===== config.mk =====
export PLATFORM = asap7
export DESIGN_NAME = fp_addsub_issue
export DESIGN_NICKNAME = d
export VERILOG_FILES = /design/src/rtl/fp_addsub_issue.sv
export SDC_FILE = /design/constraint.sdc
export NUM_CORES = 1
export LEC_CHECK = 0
export BUFFER_PORTS_ARGS = -buffer_cell BUFx2_ASAP7_75t_R
export CORE_MARGIN = 2.5
export CORE_UTILIZATION = 55
export CORNER = BC
export DETAILED_ROUTE_END_ITERATION = 16
export GPL_ROUTABILITY_DRIVEN = 0
export HOLD_SLACK_MARGIN = 2.0
export PLACE_DENSITY = 0.87
export REMOVE_ABC_BUFFERS = 1
export SYNTH_ARGS = -nofsm -noshare
export SYNTH_HDL_FRONTEND = slang
export SYNTH_SLANG_ARGS = --single-unit

===== constraint.sdc =====
# times in ps, capacitances in fF
create_clock -name clk -period 320 [get_ports clk]
set_input_delay 48 -clock clk [delete_from_list [all_inputs] [get_ports clk]]
set_output_delay 48 -clock clk [all_outputs]
set_load 2 [all_outputs]

===== src/rtl/fp_addsub_issue.sv =====
// fp_addsub_issue: issue/capture wrapper around an external combinational FP32 adder.
// Latches one A+B or A-B request, folds the subtraction into operand B's sign,
// resolves NaN/Inf operands locally, and otherwise waits SETTLE_CYCLES for the
// adder before capturing its result. Only one operation is in flight at a time.
//
// Ports:
//   clk, rst_n             clock, asynchronous active-low reset
//   in_valid/in_ready      request handshake (ready only while idle)
//   in_a, in_b, in_op      FP32 operands, op 0 = A+B, 1 = A-B
//   add_a, add_b           operands presented to the external adder (B sign-adjusted)
//   add_out                external adder result
//   out_valid/out_ready    result handshake
//   out_result, out_flags  FP32 result and {nan, inf, zero}
//   busy                   high whenever an operation is in progress
module fp_addsub_issue #(
    parameter int unsigned SETTLE_CYCLES = 1
) (
    input  logic        clk,
    input  logic        rst_n,
    input  logic        in_valid,
    output logic        in_ready,
    input  logic [31:0] in_a,
    input  logic [31:0] in_b,
    input  logic        in_op,
    output logic [31:0] add_a,
    output logic [31:0] add_b,
    input  logic [31:0] add_out,
    output logic        out_valid,
    input  logic        out_ready,
    output logic [31:0] out_result,
    output logic [2:0]  out_flags,
    output logic        busy
);

    if (SETTLE_CYCLES < 1 || SETTLE_CYCLES > 15) begin : g_bad_settle
        $error("SETTLE_CYCLES must be in 1..15");
    end

    localparam logic [3:0]  SettleInit = 4'(SETTLE_CYCLES);
    localparam logic [31:0] QuietNan   = 32'h7FC0_0000;

    typedef enum logic [1:0] {
        StIdle,
        StSettle,
        StDone
    } state_e;

    state_e      state_q, state_d;
    logic [3:0]  cnt_q, cnt_d;
    logic [31:0] opa_q, opa_d;
    logic [31:0] opb_q, opb_d;
    logic [31:0] result_q, result_d;
    logic [2:0]  flags_q, flags_d;

    // Effective B operand: subtraction is a sign flip on B.
    logic [31:0] opb_in;
    logic        a_nan, a_inf, b_nan, b_inf;
    logic        add_nan, add_inf, add_zero;

    always_comb begin
        opb_in = {in_b[31] ^ in_op, in_b[30:0]};

        a_nan = (in_a[30:23] == 8'hFF) && (in_a[22:0] != 23'd0);
        a_inf = (in_a[30:23] == 8'hFF) && (in_a[22:0] == 23'd0);
        b_nan = (opb_in[30:23] == 8'hFF) && (opb_in[22:0] != 23'd0);
        b_inf = (opb_in[30:23] == 8'hFF) && (opb_in[22:0] == 23'd0);

        add_nan  = (add_out[30:23] == 8'hFF) && (add_out[22:0] != 23'd0);
        add_inf  = (add_out[30:23] == 8'hFF) && (add_out[22:0] == 23'd0);
        add_zero = (add_out[30:0] == 31'd0);
    end

    always_comb begin
        state_d  = state_q;
        cnt_d    = cnt_q;
        opa_d    = opa_q;
        opb_d    = opb_q;
        result_d = result_q;
        flags_d  = flags_q;

        unique case (state_q)
            StIdle: begin
                if (in_valid) begin
                    opa_d = in_a;
                    opb_d = opb_in;
                    if (a_nan || b_nan || (a_inf && b_inf && (in_a[31] != opb_in[31]))) begin
                        result_d = QuietNan;
                        flags_d  = 3'b100;
                        state_d  = StDone;
                    end else if (a_inf || b_inf) begin
                        // Equal-signed Inf+Inf takes A, which matches B anyway.
                        result_d = a_inf ? in_a : opb_in;
                        flags_d  = 3'b010;
                        state_d  = StDone;
                    end else begin
                        cnt_d   = SettleInit;
                        state_d = StSettle;
                    end
                end
            end
            StSettle: begin
                cnt_d = cnt_q - 4'd1;
                if (cnt_q == 4'd1) begin
                    result_d = add_out;
                    flags_d  = {add_nan, add_inf, add_zero};
                    state_d  = StDone;
                end
            end
            StDone: begin
                if (out_ready) begin
                    state_d = StIdle;
                end
            end
            default: begin
                state_d = StIdle;
            end
        endcase
    end

    always_ff @(posedge clk or negedge rst_n) begin
        if (!rst_n) begin
            state_q  <= StIdle;
            cnt_q    <= 4'd0;
            opa_q    <= 32'd0;
            opb_q    <= 32'd0;
            result_q <= 32'd0;
            flags_q  <= 3'd0;
        end else begin
            state_q  <= state_d;
            cnt_q    <= cnt_d;
            opa_q    <= opa_d;
            opb_q    <= opb_d;
            result_q <= result_d;
            flags_q  <= flags_d;
        end
    end

    always_comb begin
        in_ready   = (state_q == StIdle);
        out_valid  = (state_q == StDone);
        busy       = (state_q != StIdle);
        add_a      = opa_q;
        add_b      = opb_q;
        out_result = result_q;
        out_flags  = flags_q;
    end

endmodule


* Word-level counts from Yosys, hierarchy flattened
Cells that the tools add are included.
** Word-level totals
- Register bits :: 105
- Bits in latches :: 0
- RAM bits :: 0
- ROM bits :: 0
- Input bits :: 101
- Output and inout port bits :: 102
- Logic and storage cells :: 67
- Memories kept :: 0
** Cells by class
- Add/subtract/negate cells :: 1
- Multiply operators :: 0
- Divide/modulo/power cells :: 0
- Order comparisons :: 0
- Equality and inequality tests :: 13
- Shift-type cells :: 0
- Muxes and demuxes :: 21
- Bitwise gates (word level) :: 1
- Reductions and logical operators :: 25
** Operators by type and width (count)
- $mux 32 :: 5
- $logic_not 23->1 :: 3
- $reduce_bool 23->1 :: 3
- $pmux 32 s2 :: 1
- $logic_not 31->1 :: 1
- $eq 8x8->1 const B :: 3
- $mux 3 :: 4
- $mux 4 :: 3
- $mux 2 :: 5
- $logic_and 1x1->1 :: 8
- $ne 2x2->1 const B :: 4
- $pmux 4 s2 :: 1
- $reduce_and 4->1 :: 2
- $pmux 2 s3 :: 1
- $pmux 3 s2 :: 1
- $eq 4x1->1 const B :: 1
- $reduce_bool 2->1 :: 2
- $sub 4x1->4 const B :: 1
- $logic_or 1x1->1 :: 3
- $ne 3x1->1 const B :: 1
- $reduce_and 3->1 :: 1
- $eq 2x1->1 const B :: 1
- $eq 2x2->1 const B :: 1
- $logic_not 2->1 :: 1
- other kinds (4) :: 4

* Longest topological paths before layout
Gate-level depths: netlist (run 1).
- Depth in word-level cells :: 8
- Mapped depth :: 7
- Gate-level depth less buffers :: 6

* Worst setup path after synthesis (run 1)
OpenSTA, ideal clock, no wires.
- Path kind :: input to register
- Start point :: input in_a[0]
- End point :: register flags_q[1], in the netlist out_flags[1]
- Library setup time :: 15.1 ps
- Arrival :: 201.8 ps
- Required time :: 304.9 ps
- Setup slack :: 103.1 ps
- Stages on the path :: 6
- Buffers on the path :: 0
- Cell sequence :: OR4x1 OR5x1 OA31x2 OR4x1 OA211x2 AOI21x1
** On the way
- Word-level cells in the longest chain between the ends :: 8
- Elaborated cells between the ends (all ways) :: 14
- Classes of those cells :: eq/ne: 1; mux: 3; reduce/logical: 10
** RTL lines
- from (decl) :: RTL line 22 : input logic [31:0] in_a,
- $logic_not 23->1 :: RTL line 64 : a_inf = (in_a[30:23] == 8'hFF) && (in_a[22:0] == 23'd0);
- $logic_and 1x1->1 :: RTL line 64
- $logic_and 1x1->1 (2 in a row) :: RTL line 86 : if (a_nan || b_nan || (a_inf && b_inf && (in_a[31] != opb_in[31]))) begin
- $logic_or 1x1->1 :: RTL line 86
- $mux 3 :: RTL line 86
- $mux 3 :: RTL line 83 : if (in_valid) begin
- $pmux 3 s2 :: RTL line 81 : unique case (state_q)
- to (signal assigned) :: RTL line 134 : flags_q <= flags_d;
- to (decl) :: RTL line 53 : logic [2:0] flags_q, flags_d;
Parallel ways exist; a longest one is shown, timed or not. The select of a mux whose other input is x is not followed.
A chain may end at the register's enable or synchronous reset.

* Worst setup path in the final report (run 1)
- Start point :: register state_q[0]
- End point :: register result_q[17], in the netlist out_result[17]
** On the way
- Word-level cells in the longest chain between the ends :: 3
- Elaborated cells between the ends (all ways) :: 8
- Classes of those cells :: eq/ne: 4; mux: 1; reduce/logical: 3
** RTL lines
- from (decl) :: RTL line 48 : state_e state_q, state_d;
- from (signal assigned) :: RTL line 122 : state_q <= StIdle;
- from (signal assigned) :: RTL line 129 : state_q <= state_d;
- $eq 2x1->1 or $logic_not 2->1 (tied branches) :: RTL line 81
- $ne 2x2->1 (no source line) (tied with other cells)
- $reduce_and 4->1 (no source line)
- to (signal assigned) :: RTL line 133 : result_q <= result_d;
- to (decl) :: RTL line 52 : logic [31:0] result_q, result_d;
Parallel ways exist; a longest one is shown, timed or not.

==> reports/results.tsv, run 1 <==
stage	metric	value	unit
drt	First DRT Iteration DRCs	233	
drt	Via Count	5700	
clock_network	worst skew pair latency	49	ps
drt	vias per inst	6.44	
drt	DR pass1 iterations	4	
timing	Final Hold Fails	0	
global_route	first-pass GRT wire length	2.93	mm
power	switch share	37.0	%
worst_setup_path	WS Path Type	reg2reg	
clock_network	hold_buf cts	0	
timing	slew margin rel.	53.8	%
power	P_leak	43.1	nW
drt	DRT Wirelength	1.98	mm
power	IR drop worst, VDD	13400	uV
logic_synthesis	Synth cell types	27	
logic_synthesis	ys async rst share	100	%
worst_setup_path	Max FO, Critical Path	21	
logic_synthesis	xor/xnor cell area share of the yosys netlist	0.677	%
clock_network	Root Buffer	BUFx4	
timing	final max-slew violation count	0	
logic_synthesis	Synth Register Bits	105	
layout	Layout Utilization	74.9	%
logic_synthesis	Synth area leader	DFFASRHQNx1	
place	# port buffers	202	
logic_synthesis	area fraction of the dominant cell type after synthesis	56.0	%
hold_path	Hold Crit Depth	3	
timing	Worst Setup Slack, final	84.9	ps
logic_synthesis	post-synthesis cell count	500	
layout	Multi-input gate area	24.9	um2
logic_synthesis	Seq/Total Area, Yosys	56.0	%
die	Top-Level Pins	203	
logic_synthesis	largest family of logic cells by synthesized area	simple AND/OR/NAND/NOR gates	
drt	drt drc	0	
power	power per cell area	24500	nW/um2
logic_synthesis	compound-gate portion of the synthesized area	16.5	%
clock_network	CTS tree	built	
timing	period utilization	73.5	%
logic_synthesis	synthesized-area fraction occupied by adder cells	0	%
logic_synthesis	top-count cell post-synth	DFFASRHQNx1	
timing	Final Skew	2.84	ps
worst_setup_path	CP Capture Type	register	
power	Pint	1.44	mW
drt	M2 wire length	608	um
layout	fraction of layout instances using a drive strength above 1	38.7	%
timing	minimum clock period after layout	235	ps
clock_network	Clock transition at path regs	20	ps
layout	P&R area growth vs syn	31.5	%
drt	WL M4	437	um
clock_network	setup bufs post-CTS	0	
power	Pwr Total	2.29	mW
die	site row count	41	
layout	Fill cells	615	
die	Starting Density	56.9	%
clock_network	cts repair resizes	0	
layout	ant diodes	0	
logic_synthesis	Syn Std Cell Area	71.1	um2
clock_network	CTS Sinks	105	
die	Die Ht	16.4	um
timing	Setup TNS Final	0	ps
layout	Storage cell area	39.8	um2
power	Gate power share	49.8	%
power	clock network fraction of design power	12.6	%
clock_network	CTS Buf Count	9	
global_route	pin count of the biggest net entering global routing	66	
clock_network	Clock Tree Buf Depth	2	
drt	M3 wire len	772	um
place	DP Wirelength	1.63	mm
drt	antenna viol nets, final	0	
logic_synthesis	Simple-Gate Fraction of Synth Area	17.8	%
worst_setup_path	Critical Path RT	355	ps
power	Switch Pwr	0.849	mW
global_route	global route overflow	0	
logic_synthesis	Post-synth top flop	DFFASRHQNx1	
worst_setup_path	R2R depth	5	
timing	RSZ-0062 raised after global routing	false	
logic_synthesis	post-synthesis area per instance	0.142	um2
power	sequential power share	37.7	%
die	Die ar.	268	um2
drt	post-DR wirelength/cell	2.24	um
worst_setup_path	CP arrival	271	ps
timing	Final setup viols	0	
logic_synthesis	Yosys Warn Count	1	
die	core area	125	um2
die	Die Width	16.4	um
timing	Worst-Margin Slew	148	ps
logic_synthesis	Commonest cells post-synth	105 x DFFASRHQNx1, 104 x INVx1, 101 x AO21x1	
place	pre-CTS WS	77.8	ps
layout	Nets	900	
logic_synthesis	largest cells by area after synthesis	DFFASRHQNx1 56%, AO21x1 12%, AND2x2 8.2%	
global_route	vias in the first global route	5488	
worst_setup_path	type of origin of the critical path	register	
timing	maximum clock rate	4.25	GHz
global_route	GRT Total Usage	8.73	%
outcome	status	finished, final reports clean	
hold_path	hold crit path type	in2reg	
job	max-cap violation count	0	
clock_network	CTS H-tree lvls	3	
## kinds of logic (layout without fill, tap and decap cells)
group	count (synthesis)	count (layout)
other	1	105
AND/OR/NAND/NOR	137	137
flip-flops	105	105
XOR/XNOR	3	3
buffers and inverters	129	328
AO/OA/AOI/OAI	125	125
## path summary, 6_finish.rpt
check                                          from                    endpoint  slack, ps
hold / removal                            out_ready      state_q[1]$_DFFE_PN0P_         16
hold reg to reg            out_flags[0]$_DFFE_PN0P_    out_flags[0]$_DFFE_PN0P_         39
max in group asynchronous                     rst_n      state_q[1]$_DFFE_PN0P_        212
setup / recovery             state_q[0]$_DFFE_PN0P_  out_result[17]$_DFFE_PN0P_         85
setup reg to reg             state_q[0]$_DFFE_PN0P_  out_result[17]$_DFFE_PN0P_         85
min in group asynchronous                     rst_n  out_result[24]$_DFFE_PN0P_         22
## stage by stage
| step | cell area (um2) | instances | hold slack, ps |
|---|---|---|---|
| 2_1_floorplan | 73.8 | 579 | 31.1 |
| 3_3_place_gp | 91.7 | 870 | 38.0 |
| 3_5_place_dp | 91.7 | 870 | 39.0 |
| 4_1_cts | 93.5 | 885 | 13.6 |
| 5_1_grt | 93.5 | 885 | 12.1 |
| 6_report | 93.5 | 885 | 15.9 |
## power groups by stage
stage | clock (mW) | combinational [mW] | sequential [mW]
floorplan | 0 | 0.761 | 0.867
global placement | 0 | 1.13 | 0.875
detailed placement | 0 | 1.14 | 0.880
CTS | 0.289 | 1.15 | 0.864
global route | 0.303 | 1.20 | 0.874
finish | 0.288 | 1.14 | 0.863
## layout by cell type (no fill, tap or decap), types with 3 or more instances in the layout
| cell type | instances |
|---|---|
| BUFx4 | 9 |
| OR4x1 | 15 |
| TIEHIx1 | 105 |
| OR5x1 | 7 |
| AO21x1 | 101 |
| NAND2x1 | 5 |
| BUFx3 | 4 |
| DFFASRHQNx1 | 105 |
| AND3x1 | 29 |
| INVx1 | 104 |
| AND4x1 | 5 |
| BUFx6f | 3 |
| OA21x2 | 10 |
| AOI21x1 | 3 |
| AND2x2 | 67 |
| BUFx2 | 204 |
## layer usage
metal  global-route usage (%)  vias up  share of wire (%)
M2                       16.6     2958                 31
M7                          0        -                  0
M3                       15.0      551                 39
M6                          0        0                  0
M5                       4.48        0                8.1
M4                       7.66       94                 22
M1                          -     2097                  -
## area by class of cell
cell class / count / area share, %
Multi-Input combinational cell: 265 / 26.6
Clock inverter: 1 / 0.0935
Tie cell: 105 / 4.91
Sequential cell: 105 / 42.6
Tap cell: 82 / 2.56
Timing Repair Buffer: 209 / 16.6
Inverter: 104 / 4.86
Clock buffer: 14 / 1.82
## worst max-delay path, stage by stage, from the launching register on
cell	delay, ps
DFFASRHQNx1	69
INVx1	26
AND2x4	24
AOI22x1	40
BUFx3	37
AO21x1	19
## flip-flops by register name (all words and copies together), names as in the netlist
register    flops
add_b          32
out_result     32
state_q         2
out_flags       3
cnt_q           4
add_a          32
No activity file was read; power rests on OpenSTA's default activity.
==> run 2: changes to the inputs <==
- CORE_UTILIZATION: 55 -> 46
- PLACE_DENSITY: 0.87 -> 0.78
- clock period: 320 -> 211 ps (I/O delays scaled with it)
==> reports/results.tsv, run 2 (synthesis gave the netlist of run 1 again) <==
stage	metric	value	unit
timing	period utilization	93.3	%
global_route	first-pass GRT wire length	3.06	mm
timing	slew margin rel.	55.8	%
drt	DRT Wirelength	2.05	mm
clock_network	CTS Sinks	105	
layout	most frequent cells in the layout	225 x BUFx2, 105 x DFFASRHQNx1, 105 x TIEHIx1	
power	power per cell area	36500	nW/um2
worst_setup_path	Critical Path RT	247	ps
global_route	pin count of the biggest net entering global routing	66	
drt	WL M4	425	um
clock_network	Clock transition at path regs	21	ps
global_route	GRT Total Usage	8.02	%
place	# port buffers	202	
clock_network	hold_buf cts	10	
worst_setup_path	Max FO, Critical Path	27	
clock_network	setup bufs post-CTS	0	
worst_setup_path	type of origin of the critical path	register	
timing	final max-slew violation count	0	
timing	RSZ-0062 raised after global routing	false	
timing	Worst-Margin Slew	141	ps
clock_network	Clock Tree Buf Depth	2	
timing	maximum clock rate	5.08	GHz
layout	Layout Utilization	64.6	%
layout	ant diodes	0	
die	Top-Level Pins	203	
die	Starting Density	47.3	%
timing	Min Hold Slack	4.66	ps
timing	Setup TNS Final	0	ps
global_route	global route overflow	0	
drt	drt drc	0	
die	Die Ht	17.4	um
drt	M2 wire length	689	um
power	P_leak	45.8	nW
clock_network	CTS Buf Count	9	
power	IR drop worst, VDD	7980	uV
drt	antenna viol nets, final	0	
layout	Post-Layout Inst Area	97.0	um2
global_route	vias in the first global route	5681	
clock_network	CTS tree	built	
hold_path	hold crit path type	in2reg	
layout	fraction of layout instances using a drive strength above 1	41.6	%
drt	DR pass1 iterations	4	
timing	minimum clock period after layout	197	ps
job	max-cap violation count	0	
die	core area	150	um2
timing	Final setup viols	0	
timing	Final Hold Fails	0	
outcome	status	finished, final reports clean	
worst_setup_path	WS Path Type	reg2reg	
place	Post-DP Area	93.6	um2
worst_setup_path	CP arrival	233	ps
clock_network	cts repair resizes	0	
timing	Final Skew	3.32	ps
layout	Nets	939	
die	site row count	45	
layout	P&R area growth vs syn	36.5	%
die	Die Width	17.4	um
place	DP Wirelength	1.68	mm
drt	M3 wire len	838	um
clock_network	Root Buffer	BUFx4	
layout	Fill cells	837	
place	pre-CTS WS	-1.85	ps
drt	First DRT Iteration DRCs	159	
drt	post-DR wirelength/cell	2.20	um
worst_setup_path	CP Capture Type	register	
die	Die ar.	304	um2
clock_network	CTS H-tree lvls	3	
layout	commonest non-fill, non-tap cell in the layout	BUFx2	
drt	Via Count	5805	
drt	vias per inst	6.22	
timing	Worst Setup Slack, final	14.2	ps
clock_network	worst skew pair latency	49	ps
==> run 2: report_power, final <==
part / internal (mW) / switching [mW] / total, mW
logic: 0.856 / 0.958 / 1.81
registers: 1.18 / 0.112 / 1.29
clock network: 0.202 / 0.234 / 0.436
==> run 2: cell type report <==
cell class | count | area [um2] | share of cell area, %
tie | 105 | 4.59 | 4.73
multi-input combinational | 265 | 24.9 | 25.6
timing repair buffer | 248 | 18.7 | 19.3
clock buffer | 15 | 1.76 | 1.82
clock inverter | 1 | 0.0875 | 0.0902
inverter | 104 | 4.55 | 4.69
sequential | 105 | 39.8 | 41.0
tap | 90 | 2.62 | 2.70
==> run 2: per-stage QoR <==
stage                     power, mW  instances
after global routing           3.68        933
after floorplan                2.47        579
after CTS                      3.56        922
after detailed placement       3.13        896
final                          3.54        933
after global placement         3.10        896
==> run 2: path summary, 6_finish.rpt <==
kind	to	from	cells past startpoint	slack, ps
max	out_result[14]$_DFFE_PN0P_	cnt_q[1]$_DFFE_PN0P_	6	14
min	out_result[9]$_DFFE_PN0P_	add_out[9]	3	5
max reg2reg	out_result[14]$_DFFE_PN0P_	cnt_q[1]$_DFFE_PN0P_	6	14
min reg2reg	out_flags[0]$_DFFE_PN0P_	out_flags[0]$_DFFE_PN0P_	1	39
max in group asynchronous	out_result[8]$_DFFE_PN0P_	rst_n	3	139
min in group asynchronous	add_b[25]$_DFFE_PN0P_	rst_n	2	9
==> run 2: critical path: stages (launching register included) <==
cell and delay, ps:
DFFASRHQNx1 50, AND2x2 20, AND3x1 20, AO32x1 28, BUFx6f 24, AND3x1 22, AO21x1 13
==> run 2: per-layer routing <==
layer / share of wire (%) / track usage, % / vias to the layer above
M1: - / - / 2176
M2: 34 / 16.1 / 3051
M3: 41 / 13.5 / 483
M4: 21 / 7.41 / 95
M5: 4.9 / 2.88 / 0
M6: 0 / 0 / 0
M7: 0 / 0 / -
==> run 3: changes to the inputs <==
- BUFFER_PORTS_ARGS: -buffer_cell BUFx2_ASAP7_75t_R -> unset
- CORE_UTILIZATION: 46 -> 55
- DONT_BUFFER_PORTS: unset -> 1
- GPL_TIMING_DRIVEN: unset -> 0
- PLACE_DENSITY: 0.78 -> 0.73
- clock period: 211 -> 190 ps (I/O delays scaled with it)
==> reports/results.tsv, run 3 (synthesis gave the netlist of run 1 again) <==
stage	metric	value	unit
global_route	global route overflow	0	
power	IR drop worst, VDD	21300	uV
global_route	vias in the first global route	5344	
timing	Worst-Margin Slew	226	ps
layout	ant diodes	0	
worst_setup_path	max incr delay on CP	51	ps
worst_setup_path	crit path cell chain	BUFx3, AND3x4, AO32x2, BUFx6f, AND3x1, AO21x1	
die	site row count	41	
timing	period utilization	100	%
job	max-cap violation count	0	
die	Die Ht	16.4	um
worst_setup_path	Critical Path RT	226	ps
hold_path	hold crit path type	in2async	
layout	Nets	917	
layout	Fill cells	547	
layout	Layout Utilization	77.5	%
timing	Final setup viols	5	
clock_network	Clock transition at path regs	22	ps
worst_setup_path	WS Path Type	reg2reg	
die	Die Width	16.4	um
timing	maximum clock rate	5.24	GHz
layout	P&R area growth vs syn	36.2	%
global_route	pin count of the biggest net entering global routing	106	
clock_network	CTS H-tree lvls	3	
clock_network	CTS tree	built	
drt	DR pass1 iterations	4	
worst_setup_path	worst reg2reg endpoint	out_result[16]$_DFFE_PN0P_	
worst_setup_path	type of origin of the critical path	register	
drt	Via Count	6281	
drt	antenna viol nets, final	0	
timing	RSZ-0062 raised after global routing	true	
power	power per cell area	40400	nW/um2
outcome	failing checks	setup timing	
clock_network	worst skew pair latency	50	ps
timing	minimum clock period after layout	191	ps
die	Die ar.	268	um2
timing	Final Hold Fails	0	
timing	slew margin rel.	29.3	%
place	# port buffers	0	
die	Top-Level Pins	203	
drt	First DRT Iteration DRCs	218	
layout	commonest non-fill, non-tap cell in the layout	BUFx2	
place	DP Wirelength	1.48	mm
timing	Worst Setup Slack, final	-0.899	ps
die	Starting Density	56.9	%
die	core area	125	um2
worst_setup_path	CP arrival	227	ps
power	P_leak	47.5	nW
timing	Setup TNS Final	-1.64	ps
worst_setup_path	CP Capture Type	register	
clock_network	Clock Tree Buf Depth	2	
worst_setup_path	Max FO, Critical Path	8	
worst_setup_path	Crit-path slowest cell	DFFASRHQNx1	
global_route	first-pass GRT wire length	3.14	mm
timing	final max-slew violation count	0	
drt	DRT Wirelength	2.33	mm
timing	Final Skew	3.72	ps
place	dpl cells	665	
global_route	GRT Total Usage	9.47	%
clock_network	Root Buffer	BUFx4	
clock_network	CTS Sinks	105	
drt	drt drc	0	
clock_network	CTS Buf Count	9	
drt	vias per inst	6.96	
worst_setup_path	worst r2r src	state_q[0]$_DFFE_PN0P_	
layout	Non-Filler Instances	903	
worst_setup_path	flop2flop setup slack	-0.9	ps
layout	most frequent cells in the layout	189 x BUFx2, 105 x DFFASRHQNx1, 105 x TIEHIx1	
drt	post-DR wirelength/cell	2.58	um
outcome	status	finished with violations	
layout	fraction of layout instances using a drive strength above 1	40.6	%
worst_setup_path	R2R depth	6	
run 3: cell count changes in the layout (fill, tap and decap cells not counted), sizes merged:
cell / delta
AOI22: +1
AND3: +1
BUF: -25
AO32: +1
run 3: worst max-delay path by stage:
stage,startpoint,end,depth (start not counted)
2_1_floorplan,state_q[0]$_DFFE_PN0P_,out_flags[1]$_DFFE_PN0P_,4
3_3_place_gp,state_q[0]$_DFFE_PN0P_,out_flags[1]$_DFFE_PN0P_,4
3_5_place_dp,state_q[0]$_DFFE_PN0P_,out_flags[1]$_DFFE_PN0P_,5
4_1_cts,state_q[0]$_DFFE_PN0P_,out_flags[1]$_DFFE_PN0P_,6
5_1_grt,state_q[0]$_DFFE_PN0P_,out_result[2]$_DFFE_PN0P_,6
6_report,state_q[0]$_DFFE_PN0P_,out_result[16]$_DFFE_PN0P_,6
run 3: critical path: cells and delay by family, from the launching register on:
kind | cells | cell delay, ps
buffers and inverters | 2 | 37
DFF | 1 | 51
and+or+nand+nor | 2 | 42
AOI/OAI and AO/OA | 2 | 46
run 3: where the power goes:
part | total [mW] | internal, mW | switching (mW)
Clock | 0.551 | 0.285 | 0.266
Sequential | 1.44 | 1.32 | 0.128
Combinational | 1.92 | 0.847 | 1.07
run 3: per-layer routing:
metal / wire length [um] / up-vias / GRT usage [%]
M7: 0 / - / 0
M6: 0 / 0 / 0
M5: 172 / 0 / 4.20
M4: 553 / 136 / 7.65
M3: 1050 / 823 / 18.1
M2: 553 / 3181 / 17.1
M1: - / 2141 / -
run 3: repair_timing:
action,CTS,global route
endpoints found under the hold margin,203,43
gates cloned,3,2
setup buffers,14,15
pin swaps,3,16
hold buffers,141,48
setup endpoints to repair,102,24
run 3: final cells by class:
class / count / area (um2) / share of cell area, %
Clock buffer: 16 / 2.16 / 2.23
Inverter: 104 / 4.62 / 4.77
Tie cell: 105 / 4.59 / 4.74
Multi-Input combinational cell: 268 / 25.6 / 26.4
Timing Repair Buffer: 222 / 17.6 / 18.2
Tap cell: 82 / 2.39 / 2.47
Timing Repair inverter: 1 / 0.0875 / 0.0904
Sequential cell: 105 / 39.8 / 41.1
run 3: per-stage QoR:
stage | setup slack (ps) | instance area, um2 | total power, mW | hold slack (ps)
global route | -4.65 | 96.8 | 4.03 | 1.77
floorplan | -172 | 73.8 | 2.74 | 11.6
global placement | -224 | 76.2 | 2.95 | 19.5
detailed placement | -149 | 77.2 | 2.98 | 19.5
finish | -0.899 | 96.8 | 3.91 | 1.75
CTS | -7.59 | 91.6 | 3.75 | -11.1
